==> src/rtl/debounce_pkg.sv <==
// Shared types and defaults for the switch debouncer.
// Holds the channel FSM encoding and the default qualification length.
package debounce_pkg;

  localparam int unsigned DEBOUNCE_CYCLES_DFLT = 1_000_000;

  typedef enum logic [1:0] {
    ST_STABLE_LO,
    ST_WAIT_HI,
    ST_STABLE_HI,
    ST_WAIT_LO
  } state_e;

endpackage

==> src/rtl/debounce_channel.sv <==
// One debounced input bit: 2-FF synchronizer, qualification FSM,
// stability counter and registered level / edge strobes.
module debounce_channel
  import debounce_pkg::*;
#(
  parameter int unsigned DEBOUNCE_CYCLES = DEBOUNCE_CYCLES_DFLT
) (
  input  logic clk,
  input  logic rst_n,
  input  logic raw_in,
  output logic level_out,
  output logic rise_pulse,
  output logic fall_pulse
);

  localparam int unsigned CW = $clog2(DEBOUNCE_CYCLES + 1);
  localparam logic [CW-1:0] LAST = CW'(DEBOUNCE_CYCLES - 1);
  localparam logic [CW-1:0] ONE  = CW'(1);

  logic          r_sync1;
  logic          r_sync2;
  state_e        r_state;
  logic [CW-1:0] r_cnt;
  logic          r_level;
  logic          r_rise;
  logic          r_fall;

  state_e        w_state_nx;
  logic [CW-1:0] w_cnt_nx;
  logic          w_level_nx;
  logic          w_rise_nx;
  logic          w_fall_nx;

  // Bring the asynchronous switch level into the clock domain.
  always_ff @(posedge clk or negedge rst_n) begin
    if (!rst_n) begin
      r_sync1 <= 1'b0;
      r_sync2 <= 1'b0;
    end else begin
      r_sync1 <= raw_in;
      r_sync2 <= r_sync1;
    end
  end

  // Qualify a new level; any bounce in a wait state restarts from zero.
  always_comb begin
    w_state_nx = r_state;
    w_cnt_nx   = r_cnt;
    w_level_nx = r_level;
    w_rise_nx  = 1'b0;
    w_fall_nx  = 1'b0;
    unique case (r_state)
      ST_STABLE_LO: begin
        if (r_sync2) begin
          w_state_nx = ST_WAIT_HI;
          w_cnt_nx   = ONE;
        end
      end
      ST_WAIT_HI: begin
        if (!r_sync2) begin
          w_state_nx = ST_STABLE_LO;
          w_cnt_nx   = '0;
        end else if (r_cnt == LAST) begin
          w_state_nx = ST_STABLE_HI;
          w_cnt_nx   = '0;
          w_level_nx = 1'b1;
          w_rise_nx  = 1'b1;
        end else begin
          w_cnt_nx = r_cnt + ONE;
        end
      end
      ST_STABLE_HI: begin
        if (!r_sync2) begin
          w_state_nx = ST_WAIT_LO;
          w_cnt_nx   = ONE;
        end
      end
      ST_WAIT_LO: begin
        if (r_sync2) begin
          w_state_nx = ST_STABLE_HI;
          w_cnt_nx   = '0;
        end else if (r_cnt == LAST) begin
          w_state_nx = ST_STABLE_LO;
          w_cnt_nx   = '0;
          w_level_nx = 1'b0;
          w_fall_nx  = 1'b1;
        end else begin
          w_cnt_nx = r_cnt + ONE;
        end
      end
    endcase
  end

  // Register FSM state, counter and all outputs.
  always_ff @(posedge clk or negedge rst_n) begin
    if (!rst_n) begin
      r_state <= ST_STABLE_LO;
      r_cnt   <= '0;
      r_level <= 1'b0;
      r_rise  <= 1'b0;
      r_fall  <= 1'b0;
    end else begin
      r_state <= w_state_nx;
      r_cnt   <= w_cnt_nx;
      r_level <= w_level_nx;
      r_rise  <= w_rise_nx;
      r_fall  <= w_fall_nx;
    end
  end

  assign level_out  = r_level;
  assign rise_pulse = r_rise;
  assign fall_pulse = r_fall;

endmodule

==> src/rtl/switch_debouncer.sv <==
// Multi-channel switch debouncer: WIDTH independent channels
// producing clean levels plus single-cycle rise/fall strobes.
module switch_debouncer
  import debounce_pkg::*;
#(
  parameter int unsigned WIDTH           = 2,
  parameter int unsigned DEBOUNCE_CYCLES = DEBOUNCE_CYCLES_DFLT
) (
  input  logic             clk,
  input  logic             rst_n,
  input  logic [WIDTH-1:0] raw_in,
  output logic [WIDTH-1:0] level_out,
  output logic [WIDTH-1:0] rise_pulse,
  output logic [WIDTH-1:0] fall_pulse
);

  genvar g;
  generate
    for (g = 0; g < WIDTH; g++) begin : g_ch
      debounce_channel #(
        .DEBOUNCE_CYCLES (DEBOUNCE_CYCLES)
      ) u_ch (
        .clk        (clk),
        .rst_n      (rst_n),
        .raw_in     (raw_in[g]),
        .level_out  (level_out[g]),
        .rise_pulse (rise_pulse[g]),
        .fall_pulse (fall_pulse[g])
      );
    end
  endgenerate

endmodule
==> config.mk <==
export PLATFORM = ihp-sg13g2
export DESIGN_NAME = switch_debouncer
export DESIGN_NICKNAME = d
export VERILOG_FILES = /design/src/rtl/debounce_pkg.sv /design/src/rtl/debounce_channel.sv /design/src/rtl/switch_debouncer.sv
export SDC_FILE = /design/constraint.sdc
export NUM_CORES = 1
export LEC_CHECK = 0
export BUFFER_PORTS_ARGS = -buffer_cell sg13g2_buf_4
export CELL_PAD_IN_SITES_DETAIL_PLACEMENT = 1
export CELL_PAD_IN_SITES_GLOBAL_PLACEMENT = 1
export CORE_ASPECT_RATIO = 0.5
export CORE_UTILIZATION = 25
export DETAILED_ROUTE_END_ITERATION = 6
export GPL_TIMING_DRIVEN = 0
export HOLD_SLACK_MARGIN = 0.05
export PLACE_DENSITY = 0.56
export SLEW_MARGIN = 20
export SYNTH_ARGS = -nofsm -noshare
export SYNTH_HDL_FRONTEND = slang
export SYNTH_SLANG_ARGS = --single-unit
==> constraint.sdc <==
create_clock -name clk -period 3.2 [get_ports clk]
set_input_delay 0.48 -clock clk [delete_from_list [all_inputs] [get_ports clk]]
set_output_delay 0.48 -clock clk [all_outputs]
set_load 0.01 [all_outputs]
==> flow_summary.ini, run 1 <==
[logic_synthesis]
synth.top_cell.area_share_pct = 50.3
syn-cell-area_um2 = 5260
yosysTopAreaCell = dfrbpq_1
synth_most_common_cell = dfrbpq_1
synth_seq_cells = 54
synthDistinctLibCells = 31
syn_inst = 327
synth_area_per_cell_um2 = 16.1
ys_top_cells_by_area = dfrbpq_1 (50%), o21ai_1 (6.7%), nand2_1 (4.7%)
synth-main-ff-cell = dfrbpq_1
ys_warn_count = 1
synth_fp_nets = 331
synth_common_cells = dfrbpq_1 (54), o21ai_1 (39), nand2_1 (34)
ys_seq_area_share_pct = 50.3

[cts]
postCtsSetupBuffers = 0
clk_latency_ns = 0.18
cts_inserted_buffers = 9
cts_root_buf = buf_8
cts_resized = 0
hold_buffers = 0
cts_tree = done
cts.sink_count = 54
clockBufferDepth = 2
path_clk_slew_ns = 0.03
htreeDepth = 3

[sta]
rsz0062_at_grt = no
hold_viol = 0
fin_skew_ns = 0.00324
fmax_mhz = 663
fin_crit_sh_pct = 47.1
finalSetupViolations = 0
maxSlewHeadroom_pct = 84.7
worst_pin_slew_ns = 0.382
totalNegativeSetupSlack_ns = 0
drv_fanout = 0
slew_viol_final = 0
period_needed_ns = 1.51

[die]
pin_count = 10
rows = 26
die_w_um = 240
initial_core_util_pct = 26.2
dieArea_um2 = 33000
chipHeight_um = 138
coreArea_um2 = 20100
tapCellCount = 0

[setup_path]
crit_chain = buf_4 -> buf_1 -> nand4_1 -> nor4_2 -> nand4_1 -> a221oi_1 -> nor2_1
rrSetupSlack_ns = 1.69
crit_top_cell = nand4_1
path_class = reg -> reg
r2r_start = g_ch[1].u_ch.r_cnt[11]
end_kind = flip-flop
cp_num_buf_inv = 2
crit_required_ns = 3.26
r2r_cells = 7
reg2reg_to = g_ch[1].u_ch.r_cnt[19]
cp_max_fo = 8
crit_path_start_kind = flip-flop
arrival_ns = 1.57
slowest_delay_ns = 0.36
slowest_stage = nor4_2
cpLargestDelayFamily = simple AND/OR/NAND/NOR gates
cp.depth = 7

[drt]
ant_nets = 0
metal3_length_um = 4480
first_pass_iters = 4
first_iter_violations = 156
vias = 2535
drc = 0
wl_um = 10700
wl_metal2_um = 6040
metal4_wirelength_um = 149
detail_route.wl_per_cell_um = 29.2
viasPerCell = 6.95

[hold_path]
whs_endpoint = g_ch[1].u_ch.r_sync2
min_from = g_ch[1].u_ch.r_sync1
whs_path_depth = 0
hold_path.class = reg -> reg

[pwr]
peakVddDrop_mv = 1.50
p_total_mw = 1.37
p_leak_nw = 886
power.density_nw_per_um2 = 238

[global_route]
grt_max_degree = 9
antenna_found_initial = 0
grt.total_usage_pct = 4.42
grt_pass1_vias = 2689
grt_pass1_wl_um = 17400
overflow = 0

[status]
status = finished clean

[cells_and_area]
area_delta_synth_final_pct = 9.21
post-route-util_pct = 28.6
drive_above_1_share_pct = 8.22
nFillCells = 1461
fin_nets = 369
insertedDiodeCount = 0

[place]
hpwl_um = 7840
finalWeightedCongestion = 0.436
port_buffers = 9

[job]
drv_cap = 0
==> how the worst max path moves through the flow <==
stage | startpoint | endpoint
2_1_floorplan | g_ch[1].u_ch.r_cnt[0] | g_ch[1].u_ch.r_cnt[19]
3_3_place_gp | g_ch[1].u_ch.r_cnt[0] | g_ch[1].u_ch.r_cnt[19]
3_5_place_dp | rst_n | g_ch[0].u_ch.r_cnt[12]
4_1_cts | g_ch[1].u_ch.r_cnt[11] | g_ch[1].u_ch.r_cnt[19]
5_1_grt | g_ch[1].u_ch.r_cnt[11] | g_ch[1].u_ch.r_cnt[19]
6_report | g_ch[1].u_ch.r_cnt[11] | g_ch[1].u_ch.r_cnt[19]
==> cells by family (layout without fill, tap and decap cells) <==
| kind of cell | Yosys count | in the layout | share of synthesized area (%) |
|---|---|---|---|
| simple gates | 152 | 152 | 27.4 |
| compound gates | 72 | 72 | 13.7 |
| flops | 54 | 54 | 50.3 |
| buf+inv | 36 | 74 | 5.00 |
| xor+xnor | 13 | 13 | 3.59 |
==> registers in the layout (all words and copies together) (netlist names) <==
signal and count:
g_ch.u_ch.r_sync2 2, g_ch.u_ch.rise_pulse 2, g_ch.u_ch.level_out 2, g_ch.u_ch.r_state 4, g_ch.u_ch.fall_pulse 2, g_ch.u_ch.r_sync1 2, g_ch.u_ch.r_cnt 40
==> power by group <==
part           internal [mW]  switching (mW)
registers              0.923          0.0100
clock network          0.209           0.172
logic                 0.0177          0.0357
total                   1.15           0.218
==> worst register-to-register path: stages, from the launching register on <==
cell and delay, ns:
dfrbpq_1 0.17, buf_4 0.08, buf_1 0.15, nand4_1 0.18, nor4_2 0.36, nand4_1 0.19
a221oi_1 0.18, nor2_1 0.06
==> routing by layer <==
metal / vias to the layer above / share of wire (%) / GRT usage, %
Metal5: - / 0 / 0
Metal2: 1218 / 57 / 11.5
Metal4: 0 / 1.4 / 0
Metal3: 26 / 42 / 6.71
Metal1: 1291 / - / -
==> stage by stage <==
| step | std cells | area [um2] | hold slack [ns] | worst slack (ns) |
|---|---|---|---|---|
| detailed placement | 354 | 5520 | 0.185 | 1.66 |
| global placement | 336 | 5390 | 0.184 | 1.82 |
| CTS | 365 | 5740 | 0.194 | 1.71 |
| global route | 365 | 5740 | 0.199 | 1.56 |
| finish | 365 | 5740 | 0.194 | 1.69 |
| floorplan | 327 | 5260 | 0.184 | 2.01 |
==> area by class of cell <==
class	count	area, um2	area share [%]
Buffer	19	171	2.97
Clock buffer	9	212	3.70
Clock inverter	2	10.9	0.190
Inverter	17	92.5	1.61
Multi-Input combinational cell	237	2350	40.9
Sequential cell	54	2650	46.1
Timing Repair Buffer	27	261	4.55
==> cell usage in the layout, fill, tap and decap left out, types with 5 or more instances in the layout <==
master    count
buf_8         9
and2_1        6
xor2_1        9
a22oi_1       7
a21oi_1      12
nand2b_1      5
nor3_1       21
o21ai_1      39
dfrbpq_1     54
nand4_1      16
a21o_1       11
nor2_1       15
inv_1        19
nor4_1        8
buf_1        31
nand2_1      34
buf_4        13
nand3b_1      9
nand3_1      22
Note: power is estimated with default switching activity, not from simulation.
==> inputs of run 2 (changes only) <==
ABC_AREA = 1   (was unset)
PLACE_DENSITY = 0.58   (was 0.56)
clock period = 1.3 ns   (was 3.2 ns; I/O delays follow)
==> run 2 against run 1 <==
Against the previous run:
- the run now ends with setup timing unresolved
- maximum frequency up 12%
- register-to-register slack lost 1.7 ns
- power grew 150%
- via count is 9.3% lower
- critical path depth rose by 8
- largest cell class unchanged
- sequential power is 150% higher
- global-route usage shrank 0.36 points
- non-clock buffer count is 47 higher
- first-iteration DRC count fell by 38%
==> flow_summary.ini, run 2 <==
[pwr]
combPwrFrac_pct = 4.4
power.density_nw_per_um2 = 575
p_sw_mw = 0.523
p_leak_nw = 759
power_frac_clock_pct = 27.5
switching_share_pct = 15.5
peakVddDrop_mv = 6.79
p_int_mw = 2.84
p_total_mw = 3.37
p_seq_share_pct = 68.0

[sta]
finalWorstSetupSlack_ns = -0.0406
rsz0062_at_grt = yes
fin_skew_ns = 0.00325
totalNegativeSetupSlack_ns = -0.174
finalSetupViolations = 7
period_needed_ns = 1.34
drv_fanout = 0
slew_viol_final = 0
fin_crit_sh_pct = 103
worst_pin_slew_ns = 0.239
maxSlewHeadroom_pct = 90.5
fmax_mhz = 746
hold_viol = 0

[die]
initial_core_util_pct = 25.6
tapCellCount = 0
dieArea_um2 = 30100
pin_count = 10
chipHeight_um = 132
coreArea_um2 = 18200
die_w_um = 228
rows = 25

[drt]
metal4_wirelength_um = 80
wl_metal2_um = 5450
viasPerCell = 5.79
vias = 2299
first_pass_iters = 4
detail_route.wl_per_cell_um = 22.7
wl_um = 9000
metal3_length_um = 3470
first_iter_violations = 96
ant_nets = 0
drc = 0

[setup_path]
path_class = reg -> reg
r2r_start = g_ch[0].u_ch.r_cnt[1]
slowest_stage = dfrbpq_2
crit_chain = nand2_2 -> nor2b_2 -> nand3_1 -> buf_4 -> buf_4 -> buf_8 -> inv_4 -> nand4_1 -> buf_2 -> nor2_2 -> inv_2 -> nor2_2 -> nand2_2 -> o21ai_1 -> inv_1
rrSetupSlack_ns = -0.04
end_kind = flip-flop
cp_num_buf_inv = 7
reg2reg_to = g_ch[0].u_ch.level_out
r2r_cells = 15
arrival_ns = 1.40
cp_max_fo = 3
cpLargestDelayFamily = simple AND/OR/NAND/NOR gates
crit_required_ns = 1.36
slowest_delay_ns = 0.19
crit_path_start_kind = flip-flop

[logic_synthesis]
synth_common_cells = dfrbpq_1 (54), inv_1 (50), nor2_1 (44)
synth_most_common_cell = dfrbpq_1
yosysTopAreaCell = dfrbpq_1
ys_warn_count = 1
synth_seq_cells = 54
synth.top_cell.area_share_pct = 56.6
syn_inst = 299
synthDistinctLibCells = 23
synth_area_per_cell_um2 = 15.6
ys_seq_area_share_pct = 56.6
synth_fp_nets = 303
synth-main-ff-cell = dfrbpq_1
ys_top_cells_by_area = dfrbpq_1 (57%), nor2_1 (6.8%), inv_1 (5.8%)
syn-cell-area_um2 = 4670

[place]
dpl_worst_slack_ns = -0.408
finalWeightedCongestion = 0.436
dpl_cell_area_um2 = 4890
port_buffers = 9
place_inst = 320
hpwl_um = 6030

[hold_path]
whs_endpoint = g_ch[1].u_ch.r_sync1
hold_path.class = in -> reg
min_from = raw_in[1]
whs_path_depth = 1

[global_route]
grt_max_degree = 9
grt_pass1_wl_um = 14400
grt.total_usage_pct = 4.05
use_metal2_pct = 10.7
antenna_found_initial = 0
grt_pass1_vias = 2377
metal4_usage_pct = 0
busiest_layer = Metal2
gr-usage-metal3_pct = 5.99
overflow = 0

[cells_and_area]
largest_reg_flops = 40
drive_above_1_share_pct = 23.4
largest_register = g_ch.u_ch.r_cnt
fin_nets = 401
top_regs = g_ch.u_ch.r_cnt (40), g_ch.u_ch.r_state (4)
area_delta_synth_final_pct = 25.3
final_common_cell = buf_1
finalNonFillerCells = 397
finalInstanceArea_um2 = 5860
layout_common_cells = buf_1 (75), inv_1 (44), dfrbpq_1 (44), nor2_1 (31), nand2_1 (21)
insertedDiodeCount = 0

[cts]
cts_root_buf = buf_8
clk_latency_ns = 0.18
hold_buffers = 0
cts_inserted_buffers = 9
path_clk_slew_ns = 0.03
htreeDepth = 3
cts_tree = done
cts.sink_count = 54
clockBufferDepth = 2

[status]
violations = setup timing
status = complete, but fails checks

[job]
drv_cap = 0
==> run 2: cell count changes in the layout (fill, tap and decap cells not counted), sizes merged, moves of 6 or more <==
cell,delta
nand4,-8
nor3,+6
nand3,-11
a21oi,+9
a22oi,-6
inv,+33
xor2,-8
a21o,-11
buf,+47
and2,-6
o21ai,-30
nand3b,-7
nor2,+30
==> run 2: worst reg2reg max path, stage delays in order (launching register included) <==
cell      delay (ns)
dfrbpq_2        0.19
nand2_2         0.06
nor2b_2         0.06
nand3_1         0.08
buf_4           0.10
buf_4           0.08
buf_8           0.07
inv_4           0.03
nand4_1         0.09
buf_2           0.11
nor2_2          0.07
inv_2           0.05
nor2_2          0.08
nand2_2         0.06
o21ai_1         0.05
inv_1           0.04
==> run 2: kinds of logic after synthesis <==
kind of cell / count (synthesis) / share of synthesized area, %
AND/OR/NAND/NOR: 146 / 27.0
buffers and inverters: 56 / 6.75
flip-flops: 54 / 56.6
AO/OA/AOI/OAI: 37 / 7.80
XOR/XNOR: 6 / 1.86
==> run 2: layout make-up <==
type | instances | area (um2)
Fill cell | 1330 | 12400
Timing Repair Buffer | 87 | 738
Multi-Input combinational cell | 189 | 1900
Buffer | 6 | 43.5
Clock inverter | 2 | 10.9
Clock buffer | 9 | 212
Inverter | 50 | 294
Sequential cell | 54 | 2660
==> run 2: how the worst max path moves through the flow <==
stage	cells past startpoint	start	end	slack, ns
2_1_floorplan	9	g_ch[0].u_ch.r_cnt[0]	g_ch[0].u_ch.r_cnt[17]	-0.03
3_3_place_gp	7	g_ch[0].u_ch.r_state[1]	g_ch[0].u_ch.r_cnt[14]	-0.38
3_5_place_dp	7	g_ch[0].u_ch.r_state[1]	g_ch[0].u_ch.r_cnt[14]	-0.41
4_1_cts	11	g_ch[0].u_ch.r_cnt[0]	g_ch[0].u_ch.r_cnt[17]	-0.12
5_1_grt	11	g_ch[0].u_ch.r_cnt[1]	g_ch[0].u_ch.r_cnt[18]	-0.17
6_report	15	g_ch[0].u_ch.r_cnt[1]	g_ch[0].u_ch.level_out	-0.04
==> run 2: layer usage <==
layer	share of wire, %	up-vias
Metal2	61	1047
Metal4	0.89	0
Metal3	39	27
Metal5	0	-
Metal1	-	1225
==> run 2: through the flow <==
stage / hold WS [ns] / util [%]
after floorplan: 0.184 / -
after global placement: 0.184 / 26.4
after detailed placement: 0.186 / 26.8
after CTS: 0.0924 / 30.7
after global routing: 0.0880 / 32.1
final: 0.107 / 32.1
==> run 2: power by group through the flow <==
stage / registers (mW) / logic [mW] / clock network, mW
global placement: 2.31 / 0.0945 / 0
floorplan: 2.31 / 0.0516 / 0
CTS: 2.29 / 0.135 / 0.948
detailed placement: 2.31 / 0.106 / 0
global route: 2.29 / 0.168 / 1.01
finish: 2.29 / 0.149 / 0.928
==> run 2: what timing repair did <==
item | CTS | global route
resized for setup | 29 | 34
pin swaps | 19 | 22
setup buffers | 53 | 20
setup endpoints to repair | 42 | 37
==> inputs of run 3 (changes only) <==
BUFFER_PORTS_ARGS = unset   (was -buffer_cell sg13g2_buf_4)
DONT_BUFFER_PORTS = 1   (was unset)
==> run 3 against run 2 <==
Against the previous run:
- the flow still finishes with violations (setup timing)
- wire length down 2.7%
- utilization is 1.7 points lower
- flip-flop and latch count stayed put
- final cell count is 6.5% lower
- worst setup slack lost 0.019 ns
- maximum frequency is 1.4% lower
- critical path type unchanged
- largest cell class unchanged
==> flow_summary.ini, run 3 (synthesis gave the netlist of run 2 again) <==
[pwr]
p_total_mw = 3.32
p_seq_share_pct = 69.0
switching_share_pct = 14.6
peakVddDrop_mv = 6.56
power_frac_clock_pct = 27.6
p_int_mw = 2.84
p_sw_mw = 0.485
p_leak_nw = 777
power.density_nw_per_um2 = 599
combPwrFrac_pct = 3.4

[place]
hpwl_um = 5470
port_buffers = 0
dpl_worst_slack_ns = -0.434
finalWeightedCongestion = 0.436
place_inst = 301

[sta]
finalSetupViolations = 6
fin_skew_ns = 0.00224
fmax_mhz = 735
hold_viol = 0
fin_crit_sh_pct = 105
worst_pin_slew_ns = 0.184
maxSlewHeadroom_pct = 92.7
slew_viol_final = 0
finalWorstSetupSlack_ns = -0.0597
drv_fanout = 0
rsz0062_at_grt = yes
period_needed_ns = 1.36

[global_route]
overflow = 0
antenna_found_initial = 0
grt_pass1_vias = 2298
grt_pass1_wl_um = 14100
grt_max_degree = 55
grt.total_usage_pct = 4.00

[setup_path]
cp_max_fo = 3
crit_path_start_kind = flip-flop
path_class = reg -> reg
arrival_ns = 1.41
end_kind = flip-flop
rrSetupSlack_ns = -0.06
crit_required_ns = 1.35

[cells_and_area]
largest_reg_flops = 40
fin_nets = 375
top_regs = g_ch.u_ch.r_cnt (40), g_ch.u_ch.r_state (4)
area_delta_synth_final_pct = 18.7
insertedDiodeCount = 0
largest_register = g_ch.u_ch.r_cnt
final_common_cell = buf_1
layout_common_cells = buf_1 (56), inv_1 (45), dfrbpq_1 (44), nor2_1 (35)
drive_above_1_share_pct = 19.7
post-route-util_pct = 30.4
finalNonFillerCells = 371

[die]
initial_core_util_pct = 25.6
pin_count = 10
coreArea_um2 = 18200
tapCellCount = 0
chipHeight_um = 132
die_w_um = 228
dieArea_um2 = 30100
rows = 25

[cts]
htreeDepth = 3
clk_latency_ns = 0.17
cts_inserted_buffers = 9
clockBufferDepth = 2
cts.sink_count = 54
cts_root_buf = buf_8
cts_tree = done
path_clk_slew_ns = 0.03

[status]
violations = setup timing
status = complete, but fails checks

[drt]
drc = 0
wl_um = 8750
first_pass_iters = 4
detail_route.wl_per_cell_um = 23.6
viasPerCell = 5.95
ant_nets = 0
vias = 2206
first_iter_violations = 118

[job]
drv_cap = 0

[hold_path]
hold_path.class = in -> async
[run 3: cell count changes in the layout (fill, tap and decap cells not counted), moves of 2 or more]
cell | before | now
buf_1 | 75 | 56
buf_4 | 11 | 1
nor2_1 | 31 | 35
nor2_2 | 15 | 11
a21oi_1 | 19 | 22
a21oi_2 | 3 | 0
buf_2 | 6 | 8
dlygate4sd3_1 | 0 | 2
nor3_1 | 17 | 19
nor3_2 | 10 | 8
[run 3: worst paths after layout]
path,start,endpoint,depth (start not counted)
worst max-delay path,g_ch[0].u_ch.r_cnt[1],g_ch[0].u_ch.r_state[0],14
worst min-delay path,rst_n,g_ch[0].u_ch.fall_pulse,0
worst max register to register,g_ch[0].u_ch.r_cnt[1],g_ch[0].u_ch.r_state[0],14
worst min register to register,g_ch[1].u_ch.r_sync1,g_ch[1].u_ch.r_sync2,0
max in group asynchronous,rst_n,g_ch[1].u_ch.level_out,0
min in group clk,g_ch[1].u_ch.r_sync1,g_ch[1].u_ch.r_sync2,0
[run 3: power by group through the flow]
stage          combinational, mW  clock [mW]  sequential [mW]
2_1_floorplan             0.0516           0             2.31
3_3_place_gp              0.0686           0             2.31
3_5_place_dp              0.0724           0             2.31
4_1_cts                   0.0952       0.938             2.29
5_1_grt                    0.126        1.01             2.29
6_report                   0.113       0.917             2.29
[run 3: area by class of cell]
cell class	instances	area, um2
timing repair buffer	61	483
fill	1341	12700
sequential	54	2660
clock buffer	9	212
multi-input combinational	189	1850
inverter	50	288
buffer	6	43.5
clock inverter	2	10.9
[run 3: stage by stage]
step / hold slack, ns / setup TNS, ns / cell area [um2]
global route: 0.141 / -1.29 / 5550
finish: 0.123 / -0.204 / 5550
CTS: 0.146 / -0.302 / 5410
detailed placement: 0.185 / -8.57 / 4690
floorplan: 0.184 / -0.0470 / 4680
global placement: 0.185 / -7.59 / 4680
[run 3: repair_timing]
item,in CTS,in global routing
hold endpoints to repair,2,0
resized for setup,26,26
setup buffers,53,16
setup endpoints to repair,43,37
hold buffers,2,0
pin swaps,21,23
[run 3: critical path: stages, from the launching register on]
cell and delay, ns:
dfrbpq_2 0.19, nand2_2 0.07, nor2b_2 0.06, nand3_1 0.08, buf_4 0.10, inv_1 0.06, nand4_1 0.11, buf_2 0.12
nor2_2 0.07, buf_1 0.08, buf_1 0.07, buf_1 0.07, buf_1 0.06, buf_1 0.06, nor2_1 0.03
[run 3: metal layers]
layer	wire, um	vias up	share of wire (%)	track usage [%]
Metal5	0	-	0	0
Metal2	5310	1023	61	10.5
Metal4	25	0	0.29	0
Metal3	3420	10	39	5.98
Metal1	-	1173	-	-
